[config.mk]
export PLATFORM = ihp-sg13g2
export DESIGN_NAME = frame_buf_multi
export DESIGN_NICKNAME = d
export VERILOG_FILES = /design/src/rtl/frame_buf_pkg.sv /design/src/rtl/frame_buf_multi_data_mem.sv /design/src/rtl/frame_buf_multi.sv
export SDC_FILE = /design/constraint.sdc
export NUM_CORES = 1
export LEC_CHECK = 0
export ABC_AREA = 1
export BUFFER_PORTS_ARGS = -buffer_cell sg13g2_buf_2
export CAP_MARGIN = 20
export CORE_UTILIZATION = 62
export CTS_CLUSTER_DIAMETER = 200
export DETAILED_ROUTE_END_ITERATION = 8
export PLACE_DENSITY_LB_ADDON = 0.1
export SLEW_MARGIN = 10
export SYNTH_ARGS = -nofsm -noshare
export SYNTH_HDL_FRONTEND = slang
export SYNTH_HIERARCHICAL = 1
export SYNTH_SLANG_ARGS = --single-unit
export TNS_END_PERCENT = 20
[constraint.sdc]
create_clock -name clk -period 1.35 [get_ports clk]
set_input_delay 0.135 -clock clk [delete_from_list [all_inputs] [get_ports clk]]
set_output_delay 0.135 -clock clk [all_outputs]
set_load 0.1 [all_outputs]
[src/rtl/frame_buf_pkg.sv]
// Shared definitions for the multi-buffer frame buffer.
//   wr_state_t : writer FSM encoding (idle / filling a frame / all buffers full)
//   rd_state_t : reader FSM encoding (idle / mid-frame)
//   frame_len(), num_bufs() : derived sizes from the log2 parameters
package frame_buf_pkg;

    typedef enum logic [1:0] {
        WR_IDLE    = 2'd0,
        WR_FILL    = 2'd1,
        WR_BLOCKED = 2'd2
    } wr_state_t;

    typedef enum logic {
        RD_IDLE = 1'b0,
        RD_READ = 1'b1
    } rd_state_t;

    function automatic int frame_len(input int addr_width);
        return 1 << addr_width;
    endfunction

    function automatic int num_bufs(input int buf_idx_width);
        return 1 << buf_idx_width;
    endfunction

endpackage

[src/rtl/frame_buf_multi_data_mem.sv]
// data_mem: simple dual-port storage, one write port and one registered read port.
//   clk, reset : clock; reset clears only the read data register
//   we/waddr/wdata : write port
//   re/raddr/rdata : read port, rdata updates one cycle after re and holds otherwise
module data_mem #(
    parameter int DW = 24,
    parameter int AW = 4
) (
    input  logic          clk,
    input  logic          reset,
    input  logic          we,
    input  logic [AW-1:0] waddr,
    input  logic [DW-1:0] wdata,
    input  logic          re,
    input  logic [AW-1:0] raddr,
    output logic [DW-1:0] rdata
);

    logic [DW-1:0] mem [0:(1<<AW)-1];

    always_ff @(posedge clk) begin
        if (we)
            mem[waddr] <= wdata;
    end

    always_ff @(posedge clk) begin
        if (reset)
            rdata <= '0;
        else if (re)
            rdata <= mem[raddr];
    end

endmodule

[src/rtl/frame_buf_multi.sv]
// frame_buf_multi: ring of 2^BUF_IDX_WIDTH frame buffers, each 2^ADDR_WIDTH words.
// Writer fills frames in order, reader drains completed frames FIFO order.
//   clk, reset          : single clock, synchronous active-high reset
//   wr_en_in, data_in   : write strobe / data; wr_abort drops the partial frame
//   wr_rdy              : a free buffer exists
//   wr_frame_done       : pulse the cycle after a frame's last word is written
//   rd_en_in            : read strobe; data_out/rd_valid follow one cycle later
//   rd_frame_done       : aligned with the rd_valid of a frame's last word
//   rd_rdy, frames_ready: complete-frame availability / count
//   overflow, underflow : sticky misuse flags, cleared only by reset
module frame_buf_multi
    import frame_buf_pkg::*;
#(
    parameter int DATA_WIDTH    = 24,
    parameter int ADDR_WIDTH    = 3,
    parameter int BUF_IDX_WIDTH = 1
) (
    input  logic                    clk,
    input  logic                    reset,
    input  logic                    wr_en_in,
    input  logic [DATA_WIDTH-1:0]   data_in,
    input  logic                    wr_abort,
    output logic                    wr_rdy,
    output logic                    wr_frame_done,
    input  logic                    rd_en_in,
    output logic [DATA_WIDTH-1:0]   data_out,
    output logic                    rd_valid,
    output logic                    rd_frame_done,
    output logic                    rd_rdy,
    output logic [BUF_IDX_WIDTH:0]  frames_ready,
    output logic                    overflow,
    output logic                    underflow
);

    localparam int NUM_BUFS = num_bufs(BUF_IDX_WIDTH);
    localparam logic [BUF_IDX_WIDTH:0] FULL_CNT  = (BUF_IDX_WIDTH+1)'(NUM_BUFS);
    localparam logic [ADDR_WIDTH-1:0]  LAST_ADDR = ADDR_WIDTH'(frame_len(ADDR_WIDTH) - 1);

    logic [BUF_IDX_WIDTH-1:0] wr_buf, rd_buf;
    logic [ADDR_WIDTH-1:0]    wr_addr, rd_addr;
    logic [BUF_IDX_WIDTH:0]   cnt, cnt_d;
    wr_state_t                wr_state, wr_state_d;
    rd_state_t                rd_state, rd_state_d;
    logic                     wr_fd_q, rd_vld_q, rd_fd_q, ovf_q, unf_q;
    logic [DATA_WIDTH-1:0]    mem_rdata;

    logic wr_free, rd_avail, wr_accept, rd_accept, frame_cmpl, frame_free;

    // The buffer under read stays counted until its last word goes out, so
    // wr_free alone keeps the writer off unread data.
    assign wr_free    = (cnt != FULL_CNT);
    assign rd_avail   = (cnt != '0);
    assign wr_accept  = wr_en_in & wr_free & ~wr_abort;
    assign rd_accept  = rd_en_in & rd_avail;
    assign frame_cmpl = wr_accept & (wr_addr == LAST_ADDR);
    assign frame_free = rd_accept & (rd_addr == LAST_ADDR);

    always_comb begin
        cnt_d = cnt;
        case ({frame_cmpl, frame_free})
            2'b10:   cnt_d = cnt + 1'b1;
            2'b01:   cnt_d = cnt - 1'b1;
            default: cnt_d = cnt;
        endcase
    end

    always_comb begin
        wr_state_d = wr_state;
        case (wr_state)
            WR_IDLE:    if (wr_accept && !frame_cmpl) wr_state_d = WR_FILL;
            WR_FILL:    if (wr_abort || frame_cmpl)   wr_state_d = WR_IDLE;
            WR_BLOCKED: if (frame_free)               wr_state_d = WR_IDLE;
            default:                                  wr_state_d = WR_IDLE;
        endcase
        // State tracks the wr_rdy the writer will see next cycle.
        if (cnt_d == FULL_CNT)
            wr_state_d = WR_BLOCKED;
    end

    always_comb begin
        rd_state_d = rd_state;
        case (rd_state)
            RD_IDLE: if (rd_accept && !frame_free) rd_state_d = RD_READ;
            RD_READ: if (frame_free)               rd_state_d = RD_IDLE;
            default:                               rd_state_d = RD_IDLE;
        endcase
    end

    always_ff @(posedge clk) begin
        if (reset) begin
            wr_buf   <= '0;
            wr_addr  <= '0;
            rd_buf   <= '0;
            rd_addr  <= '0;
            cnt      <= '0;
            wr_state <= WR_IDLE;
            rd_state <= RD_IDLE;
            wr_fd_q  <= 1'b0;
            rd_vld_q <= 1'b0;
            rd_fd_q  <= 1'b0;
            ovf_q    <= 1'b0;
            unf_q    <= 1'b0;
        end else begin
            if (wr_abort)
                wr_addr <= '0;
            else if (wr_accept) begin
                wr_addr <= wr_addr + 1'b1;
                if (frame_cmpl)
                    wr_buf <= wr_buf + 1'b1;
            end
            if (rd_accept) begin
                rd_addr <= rd_addr + 1'b1;
                if (frame_free)
                    rd_buf <= rd_buf + 1'b1;
            end
            cnt      <= cnt_d;
            wr_state <= wr_state_d;
            rd_state <= rd_state_d;
            wr_fd_q  <= frame_cmpl;
            rd_vld_q <= rd_accept;
            rd_fd_q  <= frame_free;
            // Abort takes precedence, so an aborted strobe is not an overflow.
            if (wr_en_in && !wr_abort && !wr_free)
                ovf_q <= 1'b1;
            if (rd_en_in && !rd_avail)
                unf_q <= 1'b1;
        end
    end

    data_mem #(
        .DW(DATA_WIDTH),
        .AW(ADDR_WIDTH + BUF_IDX_WIDTH)
    ) u_mem (
        .clk   (clk),
        .reset (reset),
        .we    (wr_accept & ~reset),
        .waddr ({wr_buf, wr_addr}),
        .wdata (data_in),
        .re    (rd_accept & ~reset),
        .raddr ({rd_buf, rd_addr}),
        .rdata (mem_rdata)
    );

    // Every output reads as 0 for as long as reset is held.
    assign wr_rdy        = ~reset & wr_free;
    assign rd_rdy        = ~reset & rd_avail;
    assign frames_ready  = reset ? '0 : cnt;
    assign wr_frame_done = ~reset & wr_fd_q;
    assign rd_valid      = ~reset & rd_vld_q;
    assign rd_frame_done = ~reset & rd_fd_q;
    assign overflow      = ~reset & ovf_q;
    assign underflow     = ~reset & unf_q;
    assign data_out      = reset ? '0 : mem_rdata;

endmodule

; After elaboration in Yosys (flattened, before gate mapping)
; Memories as Yosys holds them, arrays and structs flattened. A register that Yosys moved wholly into a read port is not among the register bits.
; Cells that the tools add are included.
[word_totals]
register_bits = 15
ramBits = 384
input_bits = 29
output_inout_bits = 33
elab_cells = 54
mem_count = 1
[classes]
addsub = 6
eq_ne = 5
mux = 5
bitwise = 16
reduce_logical = 11
[mem_list]
columns = memory, depth, word_bits, rd, rd_ports_with_merged_regs, wr, line_no
row1 = u_mem.mem, 16, 24, 1, 1, 1, frame_buf_multi_data_mem.sv:19  ; logic [DW-1:0] mem [0:(1<<AW)-1];
[ops]
columns = cell, n
row1 = 24-bit 2-to-1 mux, 1
row2 = 1-bit bitwise AND, 14
row3 = "3-bit by 1-bit adder with 3-bit output, second input constant", 2
row4 = "3-bit == test, second input constant", 2
row5 = 2-bit case mux with 2 select lines, 1
row6 = 2-bit nonzero test, 2
row7 = 1-bit logical AND, 3
row8 = 1-bit logical NOT, 3
row9 = 3-bit AND reduction, 1
row10 = "1-bit adder, second input constant", 2
row11 = "2-bit by 1-bit adder with 2-bit output, second input constant", 1
row12 = "2-bit by 1-bit == test with 1-bit output, second input constant", 1
row13 = "2-bit == test, second input constant", 1
row14 = 1-bit 2-to-1 mux, 2
row15 = 2-bit 2-to-1 mux, 1
row16 = "2-bit inequality test, second input constant", 1
row17 = 1-bit inverter, 2
row18 = 2-bit AND reduction, 1
row19 = 2-bit OR reduction, 1
row20 = "2-bit by 1-bit subtractor with 2-bit output, second input constant", 1

; Logic depth before layout (Yosys ltp)
; Gate-level depths: netlist of run 1.
[depth]
ltp_word = 6
ltp_mapped = 12
mapped_depth_nobuf = 9

; Cells and area by module
; The synthesis of run 1 kept the hierarchy.
[by_module_without_submodules]
columns = module, instances, cells_per_inst, area_each_um2, seq_area_each_um2
row1 = data_mem, 1, 2470, 37579.9, 19987.4
row2 = frame_buf_multi, 1, 120, 1649.3, 734.8

; Least setup slack after synthesis of run 1
; Ideal clock, no wire load.
[synth_path]
path_kind = register to register
start = register cnt[0]
end = memory u_mem.mem[10][10]
setup_time_ns = 0.128
arrival_ns = 1.069
t_required_ns = 1.222
setup_slack_ns = 0.153
stages_incl_launch_ff = 11
path_buffers = 2
synth_period_minus_slack_ns = 1.197
cell_sequence = dfrbpq_1 inv_4 nand2_2 nand2_2 nor2_1 inv_1 nor3_2 nand2_2 buf_8 buf_8 o21ai_1
[synth_between]
elab_chain_len = 6
[synth_lines]
columns = element, line_no
row1 = "start, declared", frame_buf_multi.sv:41  ; logic [BUF_IDX_WIDTH:0] cnt, cnt_d;
row2 = "start signal, assigned", frame_buf_multi.sv:116  ; cnt <= cnt_d;
row3 = 2-bit inequality test, frame_buf_multi.sv:51  ; assign wr_free = (cnt != FULL_CNT);
row4 = 1-bit bitwise AND (2 in a row), frame_buf_multi.sv:53  ; assign wr_accept = wr_en_in & wr_free & ~wr_abort;
row5 = 1-bit bitwise AND, frame_buf_multi.sv:136  ; .we (wr_accept & ~reset),
row6 = 1-bit 2-to-1 mux, frame_buf_multi_data_mem.sv:22  ; if (we)
row7 = 1-bit 2-to-1 mux (not written as such), frame_buf_multi_data_mem.sv:23  ; mem[waddr] <= wdata;
row8 = "end, declared", frame_buf_multi_data_mem.sv:19
; Every way passes these cells.

; Worst setup path in the final report of run 1
[layout_path]
start = register cnt[0]
end = memory u_mem.mem[12][11]
; Same word-level chain as after synthesis.

==> metrics.txt, run 1 <==
status=complete, but fails checks; failing checks=negative setup slack; share of layout cells above drive strength 1=14.5%; Synth top area share=52.8%; clock latency on the worst-skew pair=350 ps; Final Skew=13.4 ps; DRC=0; Initial Util=62.6%; Syn Area/Cell=15.1 um2; Via density=5.66; die height=287 um; CP Launch Type=flop; Tightest Pin Transition=242 ps; Crit Path Class=flop to flop; Power, Total=28.3 mW; Max FO, Critical Path=8; CTS tree=built; sequential share of the synthesized area=52.8%; most frequent cells in the layout=nand2_1, tiehi, dfrbpq_1; Port Buffers=61; WP data arrival=1600 ps; core area=0.0626 mm2; CTS Buf Count=62; Max Cap Viol=0; vias in the first global route=18800; Ports=62; antenna diode count=0; fin crit period=1380 ps; max-fanout violation count=0; WL Metal4=4.07 mm; max-slew violation count=0; die area=0.0821 mm2; clk slew on worst S/H paths=30 ps; GPL Wtd Cong=0.463; slack of the critical path=-34.8 ps; Metal2 WL=42.7 mm; fin crit share=103%; leakage=1190 nW; Final nets=3383; unrepaired setup endpoints after global routing=true; number of hold violations in the final report=0; die width=287 um; Routed wire per std cell=24.7 um; dpl hpwl=61.3 mm; post-route ant nets=0; HP Class=input pin to flop; initial antenna violation count=0; drt first pass iters=7; first-pass GRT wire length=126 mm; Achievable Freq=722 MHz; area post-placement=0.0448 mm2; most area-consuming cells after synthesis=dfrbpq_1, nand2_1, o21ai_1, nand3_1, buf_8; global route overflow=0; VDD IR max=10200 uV; largest net degree at the start of global routing=9; CP Data Required Time=1560 ps; commonest non-fill, non-tap cell in the layout=nand2_1; via count=19000; fillcell total=2602; synthesis-stage register bit count=423; Critical Path End Type=flop; Worst slew margin=90.3%; H-tree depth=3; leading area contributor after synthesis=dfrbpq_1; design area=0.0492 mm2; Post-Place Cells=3253; GR Util All Layers=12.9%; wire length on Metal3=36.2 mm; post-route insts no fill=3356; Final Setup Violations=61; Root Buffer=buf_8; yosys warns=4; CTS max path bufs=3; number of cell rows=66; Tapcell Cnt=0; Area growth, synth to finish=25.4%; Initial DRC Count=1189; pwr dens=575 mW/mm2; Mapped Area=0.0392 mm2; Netlist cell types=25; TritonCTS sink count=423; Post-Syn Instances=2590; Post-Route WL=83.0 mm
[stage by stage]
| stage | TNS, ps | hold slack (ps) | util [%] | setup slack, ps |
|---|---|---|---|---|
| after floorplan | 0 | 232 | - | 153 |
| after global placement | -1180 | 275 | 71.4 | -47.1 |
| after detailed placement | -16360 | 279 | 71.5 | -251 |
| after CTS | 0 | 9.09 | 76.4 | 0.589 |
| after global routing | -16490 | 6.49 | 78.5 | -111 |
| final | -585 | 23.7 | 78.5 | -34.8 |
[metal layers]
| metal | vias to the layer above | share of wire (%) | GRT usage (%) |
|---|---|---|---|
| Metal2 | 8715 | 51 | 31.5 |
| Metal3 | 586 | 44 | 20.7 |
| Metal4 | 5 | 4.9 | 0.314 |
| Metal5 | - | 0.018 | 0 |
| Metal1 | 9685 | - | - |
[area by class of cell]
cell class | count | area (um2) | area share, %
clock buffer | 65 | 2750 | 5.60
clock inverter | 1 | 5.44 | 0.0111
inverter | 167 | 963 | 1.96
multi-input combinational | 1781 | 14700 | 29.8
sequential | 423 | 20700 | 42.1
tie | 423 | 3070 | 6.24
timing repair buffer | 496 | 7010 | 14.2
[path summary, 6_finish.rpt]
check	start	to	slack, ps	cells after the start
hold reg to reg	u_mem/mem[0][10]	u_mem/mem[0][10]	280	2
setup reg to reg	cnt[0]	u_mem/mem[12][11]	-30	13
setup / recovery	cnt[0]	u_mem/mem[12][11]	-30	13
hold / removal	data_in[16]	u_mem/mem[11][16]	20	3
[critical path: stages (launching register included)]
cell and delay [ps]:
dfrbpq_2 200, inv_4 30, nand2_2 30, nand2_2 60
nor2_2 130, buf_2 130, inv_4 30, nor3_2 100
buf_2 130, nand2_2 90, buf_8 120, buf_8 90
nand2_1 50, o21ai_1 60
[report_power, final]
part	internal (mW)	switching, mW
combinational	0.349	0.653
clock	6.47	3.61
sequential	17.1	0.0868
[cell usage after synthesis]
cell type and count:
nor2_1 114, nor2b_2 1, buf_1 55, o21ai_1 392
tiehi 2, buf_8 57, nor2_2 9, inv_4 4
buf_2 40, nor3_1 6, inv_2 2, a21oi_1 77
dfrbpq_1 423, and3_1 2, buf_4 63, xnor2_1 2
nand2_2 16, nand2_1 874, nor2b_1 50, nor3_2 2
inv_1 161, nand2b_1 24, and2_1 7, buf_16 2
nand3_1 205
[cells by family (layout without fill, tap and decap cells)]
family / after synthesis / in the layout / share of synthesized area, %
AOI/OAI and AO/OA: 469 / 469 / 10.8
xor gates and xnor gates: 2 / 2 / 0.0740
buffers and inverters: 384 / 729 / 10.3
DFF: 423 / 423 / 52.8
other: 2 / 423 / 0.0370
and+or+nand+nor: 1310 / 1310 / 25.9
[what timing repair did]
item                                   in CTS  in global routing
pin swaps                                   2                 20
resized for setup                          16                178
endpoints found under the hold margin      45                  0
setup buffers                               4                 17
setup endpoints to repair                 369                286
hold buffers                               17                  0
[flip-flops by register name (all words and copies together) (netlist names)]
| register | count |
|---|---|
| rd_fd_q | 1 |
| wr_buf | 1 |
| wr_addr | 3 |
| unf_q | 1 |
| rd_vld_q | 1 |
| wr_fd_q | 1 |
| u_mem/mem | 384 |
| cnt | 2 |
| ovf_q | 1 |
| u_mem/rdata | 24 |
| rd_addr | 3 |
| rd_buf | 1 |
(Power assumes the default switching activity.)
==> run 2: changes to the inputs <==
- BUFFER_PORTS_ARGS: -buffer_cell sg13g2_buf_2 -> default
- CORE_UTILIZATION: 62 -> 63
- DONT_BUFFER_PORTS: default -> 1
==> metrics.txt, run 2 (same netlist as run 1, synthesis figures left out) <==
status=complete, no violations; Initial DRC Count=1018; CTS max path bufs=3; Area growth, synth to finish=19.6%; unrepaired setup endpoints after global routing=true; commonest non-fill, non-tap cell in the layout=nand2_1; CTS Buf Count=62; crit-path most repeated cell=nand2_2; most frequent cells in the layout=nand2_1, tiehi, dfrbpq_1; VDD IR max=19700 uV; area post-placement=0.0431 mm2; CP max stage cell=dfrbpq_2; Via density=5.60; Seq pwr share=61.0%; Final nets=3301; Switching Share=15.2%; clock latency on the worst-skew pair=340 ps; max FFs per register=384; WL Metal4=3.09 mm; initial antenna violation count=0; design area=0.0469 mm2; Critical path buffers and inverters=5; Port Buffers=0; Final Skew=11.2 ps; final core occ=76.7%; Max Cap Viol=0; Crit Path Class=flop to flop; DRC=0; post-route ant nets=0; leakage=1180 nW; H-tree depth=3; WP data arrival=1510 ps; Root Buffer=buf_8; drt first pass iters=5; share of layout cells above drive strength 1=10.4%; fin crit share=97.9%; slack of the critical path=28.1 ps; dpl ws=-102 ps; cell family with most CP delay=buffers and inverters; pwr dens=601 mW/mm2; largest reg by FF count=u_mem/mem; TritonCTS sink count=423; Worst slew margin=83.0%; Power, Total=28.2 mW; biggest regs=u_mem/mem (384), u_mem/rdata (24); CTS tree=built; NetSw=4.29 mW; GPL Wtd Cong=0.453; post-route insts no fill=3274; Post-Route WL=79.8 mm; number of hold violations in the final report=0; combinational power share=3.3%; Initial Util=64.1%; wire length on Metal3=36.1 mm; max-fanout violation count=0; dpl hpwl=59.5 mm; WHS=24.2 ps; antenna diode count=0; Tightest Pin Transition=426 ps; die width=285 um; Metal2 WL=40.7 mm; vias in the first global route=18500; first-pass GRT wire length=124 mm; setup_tns=0 ps; GR Util All Layers=12.8%; core area=0.0612 mm2; Routed wire per std cell=24.4 um; max-slew violation count=0; crit path cell chain=inv_4, nand2_2, nand2_2, nor2_2, inv_2, nor3_2, buf_2, nand2_2, buf_8, buf_4, o21ai_1; die area=0.0810 mm2; Final Setup Violations=0; Max FO, Critical Path=8; Ports=62; global route overflow=0; die height=285 um; Tapcell Cnt=0; fin crit period=1320 ps; Critical Path End Type=flop; largest net degree at the start of global routing=39; clk slew on worst S/H paths=30 ps; Int Power=23.9 mW; CP Launch Type=flop; CP Data Required Time=1540 ps; Post-Place Cells=3172; via count=18300; peak per-stage delay on the critical path=200 ps; HP Class=input pin to flop; Achievable Freq=756 MHz; DR top layer=Metal4; Clk pwr share=35.7%; number of cell rows=65
==> run 2: power by group through the flow <==
stage | clock network (mW) | registers, mW | logic [mW]
finish | 10.1 | 17.2 | 0.926
global route | 10.5 | 17.2 | 1.05
CTS | 10.1 | 17.2 | 0.876
detailed placement | 0 | 17.3 | 0.801
global placement | 0 | 17.3 | 0.779
floorplan | 0 | 17.3 | 0.614
==> run 2: layout make-up <==
class                   instances  area (um2)
flip-flops and latches        423       20700
clock inverters                 1        5.44
clock buffers                  65        2750
fillers                      2695       14300
multi-input cells            1781       14500
inverters                     167         943
repair buffers                414        4920
tie cells                     423        3070
==> run 2: final timing paths <==
kind,from,to,slack (ps),cells past startpoint
setup / recovery,cnt[0],u_mem/mem[0][6],30,11
hold / removal,data_in[14],u_mem/mem[8][14],20,2
setup reg to reg,cnt[0],u_mem/mem[0][6],30,11
hold reg to reg,u_mem/mem[0][13],u_mem/mem[0][13],290,2
==> run 2: routing by layer <==
metal   vias to the layer above  track usage, %
Metal1                     9507               -
Metal2                     8345            30.7
Metal3                      482            21.1
Metal4                        0           0.201
Metal5                        -               0
==> run 2: what timing repair did <==
action,in CTS,in global routing
pin swaps,2,5
gates resized for setup,14,86
setup buffers,2,6
endpoints found under the setup margin,72,204
hold buffers,27,0
endpoints found under the hold margin,77,0
==> run 3: changes to the inputs <==
- CORE_UTILIZATION: 63 -> 62
- SYNTH_HIERARCHICAL: 1 -> default
==> metrics.txt, run 3 <==
Port Buffers=0; fin crit period=1340 ps; first-pass GRT wire length=129 mm; antenna diode count=0; ys flop type=dfrbpq_1; drt first pass iters=5; clock latency on the worst-skew pair=340 ps; Netlist cell types=25; dpl hpwl=63.1 mm; number of cell rows=64; Ports=62; VDD IR max=50100 uV; status=complete, no violations; core area=0.0596 mm2; most frequent cells in the layout=nand2_1, tiehi, dfrbpq_1; Max FO, Critical Path=8; via count=18200; unrepaired setup endpoints after global routing=true; synthesis-stage register bit count=423; max-fanout violation count=0; Via density=5.82; share of layout cells above drive strength 1=9.31%; Initial DRC Count=1157; yosys warns=1; top cells by count, synth=nand2_1, dfrbpq_1, o21ai_1; Achievable Freq=744 MHz; CP Data Required Time=1570 ps; max FFs per register=384; leakage=1150 nW; Crit Path Class=flop to flop; Final Skew=8.97 ps; biggest regs=u_mem.mem (384), u_mem.rdata (24); Area growth, synth to finish=21.2%; global route overflow=0; vias in the first global route=18000; Power, Total=29.5 mW; Critical Path End Type=flop; Initial Util=63.4%; Tightest Pin Transition=435 ps; clk slew on worst S/H paths=30 ps; Max Cap Viol=0; Tapcell Cnt=0; die height=282 um; H-tree depth=3; number of hold violations in the final report=0; Post-Syn Instances=2432; CTS Buf Count=62; design area=0.0458 mm2; DRC=0; Syn Area/Cell=15.5 um2; GPL Wtd Cong=0.502; CP Launch Type=flop; pwr dens=643 mW/mm2; setup_tns=0 ps; post-route ant nets=0; Routed wire per std cell=27.2 um; CTS tree=built; GR Util All Layers=13.7%; die area=0.0794 mm2; Final Setup Violations=0; Worst slew margin=82.7%; sequential share of the synthesized area=54.9%; Final nets=3162; largest reg by FF count=u_mem.mem; Mapped Area=0.0378 mm2; WHS=8.40 ps; most area-consuming cells after synthesis=dfrbpq_1, nand2_1, o21ai_1, nand3_1, buf_8; die width=282 um; leading area contributor after synthesis=dfrbpq_1; Post-Route WL=85.2 mm; largest net degree at the start of global routing=44; area post-placement=0.0421 mm2; Root Buffer=buf_8; CTS max path bufs=3; Synth top area share=54.9%; initial antenna violation count=0; commonest non-fill, non-tap cell in the layout=nand2_1; TritonCTS sink count=423; fin crit share=99.6%; most frequent cell after synthesis=nand2_1; max-slew violation count=0; HP Class=input pin to flop; WP data arrival=1560 ps
run 3: cell types whose count changed in the layout (fill, tap and decap cells not counted), sizes merged, moves of 7 or more:
cell	change
nor2b	+37
inv	-32
dlygate4sd3	+7
nand2b	+76
nand2	-196
nand3	+16
buf	-11
and2	-7
nor2	-27
run 3: cell families (layout without fill, tap and decap cells):
group | Yosys count | in the layout | share of synthesized area (%)
buffers and inverters | 330 | 611 | 8.32
other | 1 | 423 | 0.0192
AO/OA/AOI/OAI | 467 | 467 | 11.2
flip-flops | 423 | 423 | 54.9
XOR/XNOR | 2 | 2 | 0.0768
AND/OR/NAND/NOR | 1209 | 1209 | 25.5
run 3: worst max-delay path, cell delays in order, from the launching register on:
cell and delay, ps:
dfrbpq_2 230, buf_1 120, nor2_2 110, buf_2 180
buf_2 150, a21oi_1 80, nand3_1 50, nand3_1 70
nand2_1 60, nand2_1 120, nand2_1 50
run 3: worst paths after layout:
check | start | endpoint | slack [ps] | cells past startpoint
worst max-delay path | rd_addr[0] | u_mem.rdata[15] | 6 | 10
worst min-delay path | data_in[11] | u_mem.mem[12][11] | 8 | 2
worst max register to register | rd_addr[0] | u_mem.rdata[15] | 6 | 10
worst min register to register | u_mem.mem[14][6] | u_mem.mem[14][6] | 280 | 2
run 3: where the power goes:
group	total, mW	internal, mW	switching (mW)
Sequential	17.6	17.5	0.146
Combinational	1.75	0.659	1.09
Clock	10.1	6.47	3.58
Total	29.5	24.6	4.82
run 3: layout make-up:
| cell class | count | area [um2] |
|---|---|---|
| Tie cell | 423 | 3070 |
| Timing Repair Buffer | 410 | 4560 |
| Clock inverter | 1 | 5.44 |
| Inverter | 135 | 755 |
| Fill cell | 2552 | 13800 |
| Sequential cell | 423 | 20700 |
| Multi-Input combinational cell | 1678 | 13900 |
| Clock buffer | 65 | 2750 |
run 3: metal layers:
metal   wire, um  GRT usage (%)
Metal2     42500           33.2
Metal3     38000           22.3
Metal5        37              0
Metal4      4620          0.555
run 3: what timing repair did:
action	in CTS	in global routing
gates resized for setup	9	52
hold endpoints to repair	42	7
pin swaps	2	11
hold buffers	32	2
setup buffers	1	6
endpoints found under the setup margin	31	239
run 3: through the flow:
step                      utilization [%]  std cells  worst slack, ps
after floorplan                         -       2854             -128
after global routing                 76.9       3135            -32.5
after detailed placement             70.7       3028             -116
after CTS                            76.3       3127             3.41
final                                76.9       3135             6.02
after global placement               70.7       3028            -97.7
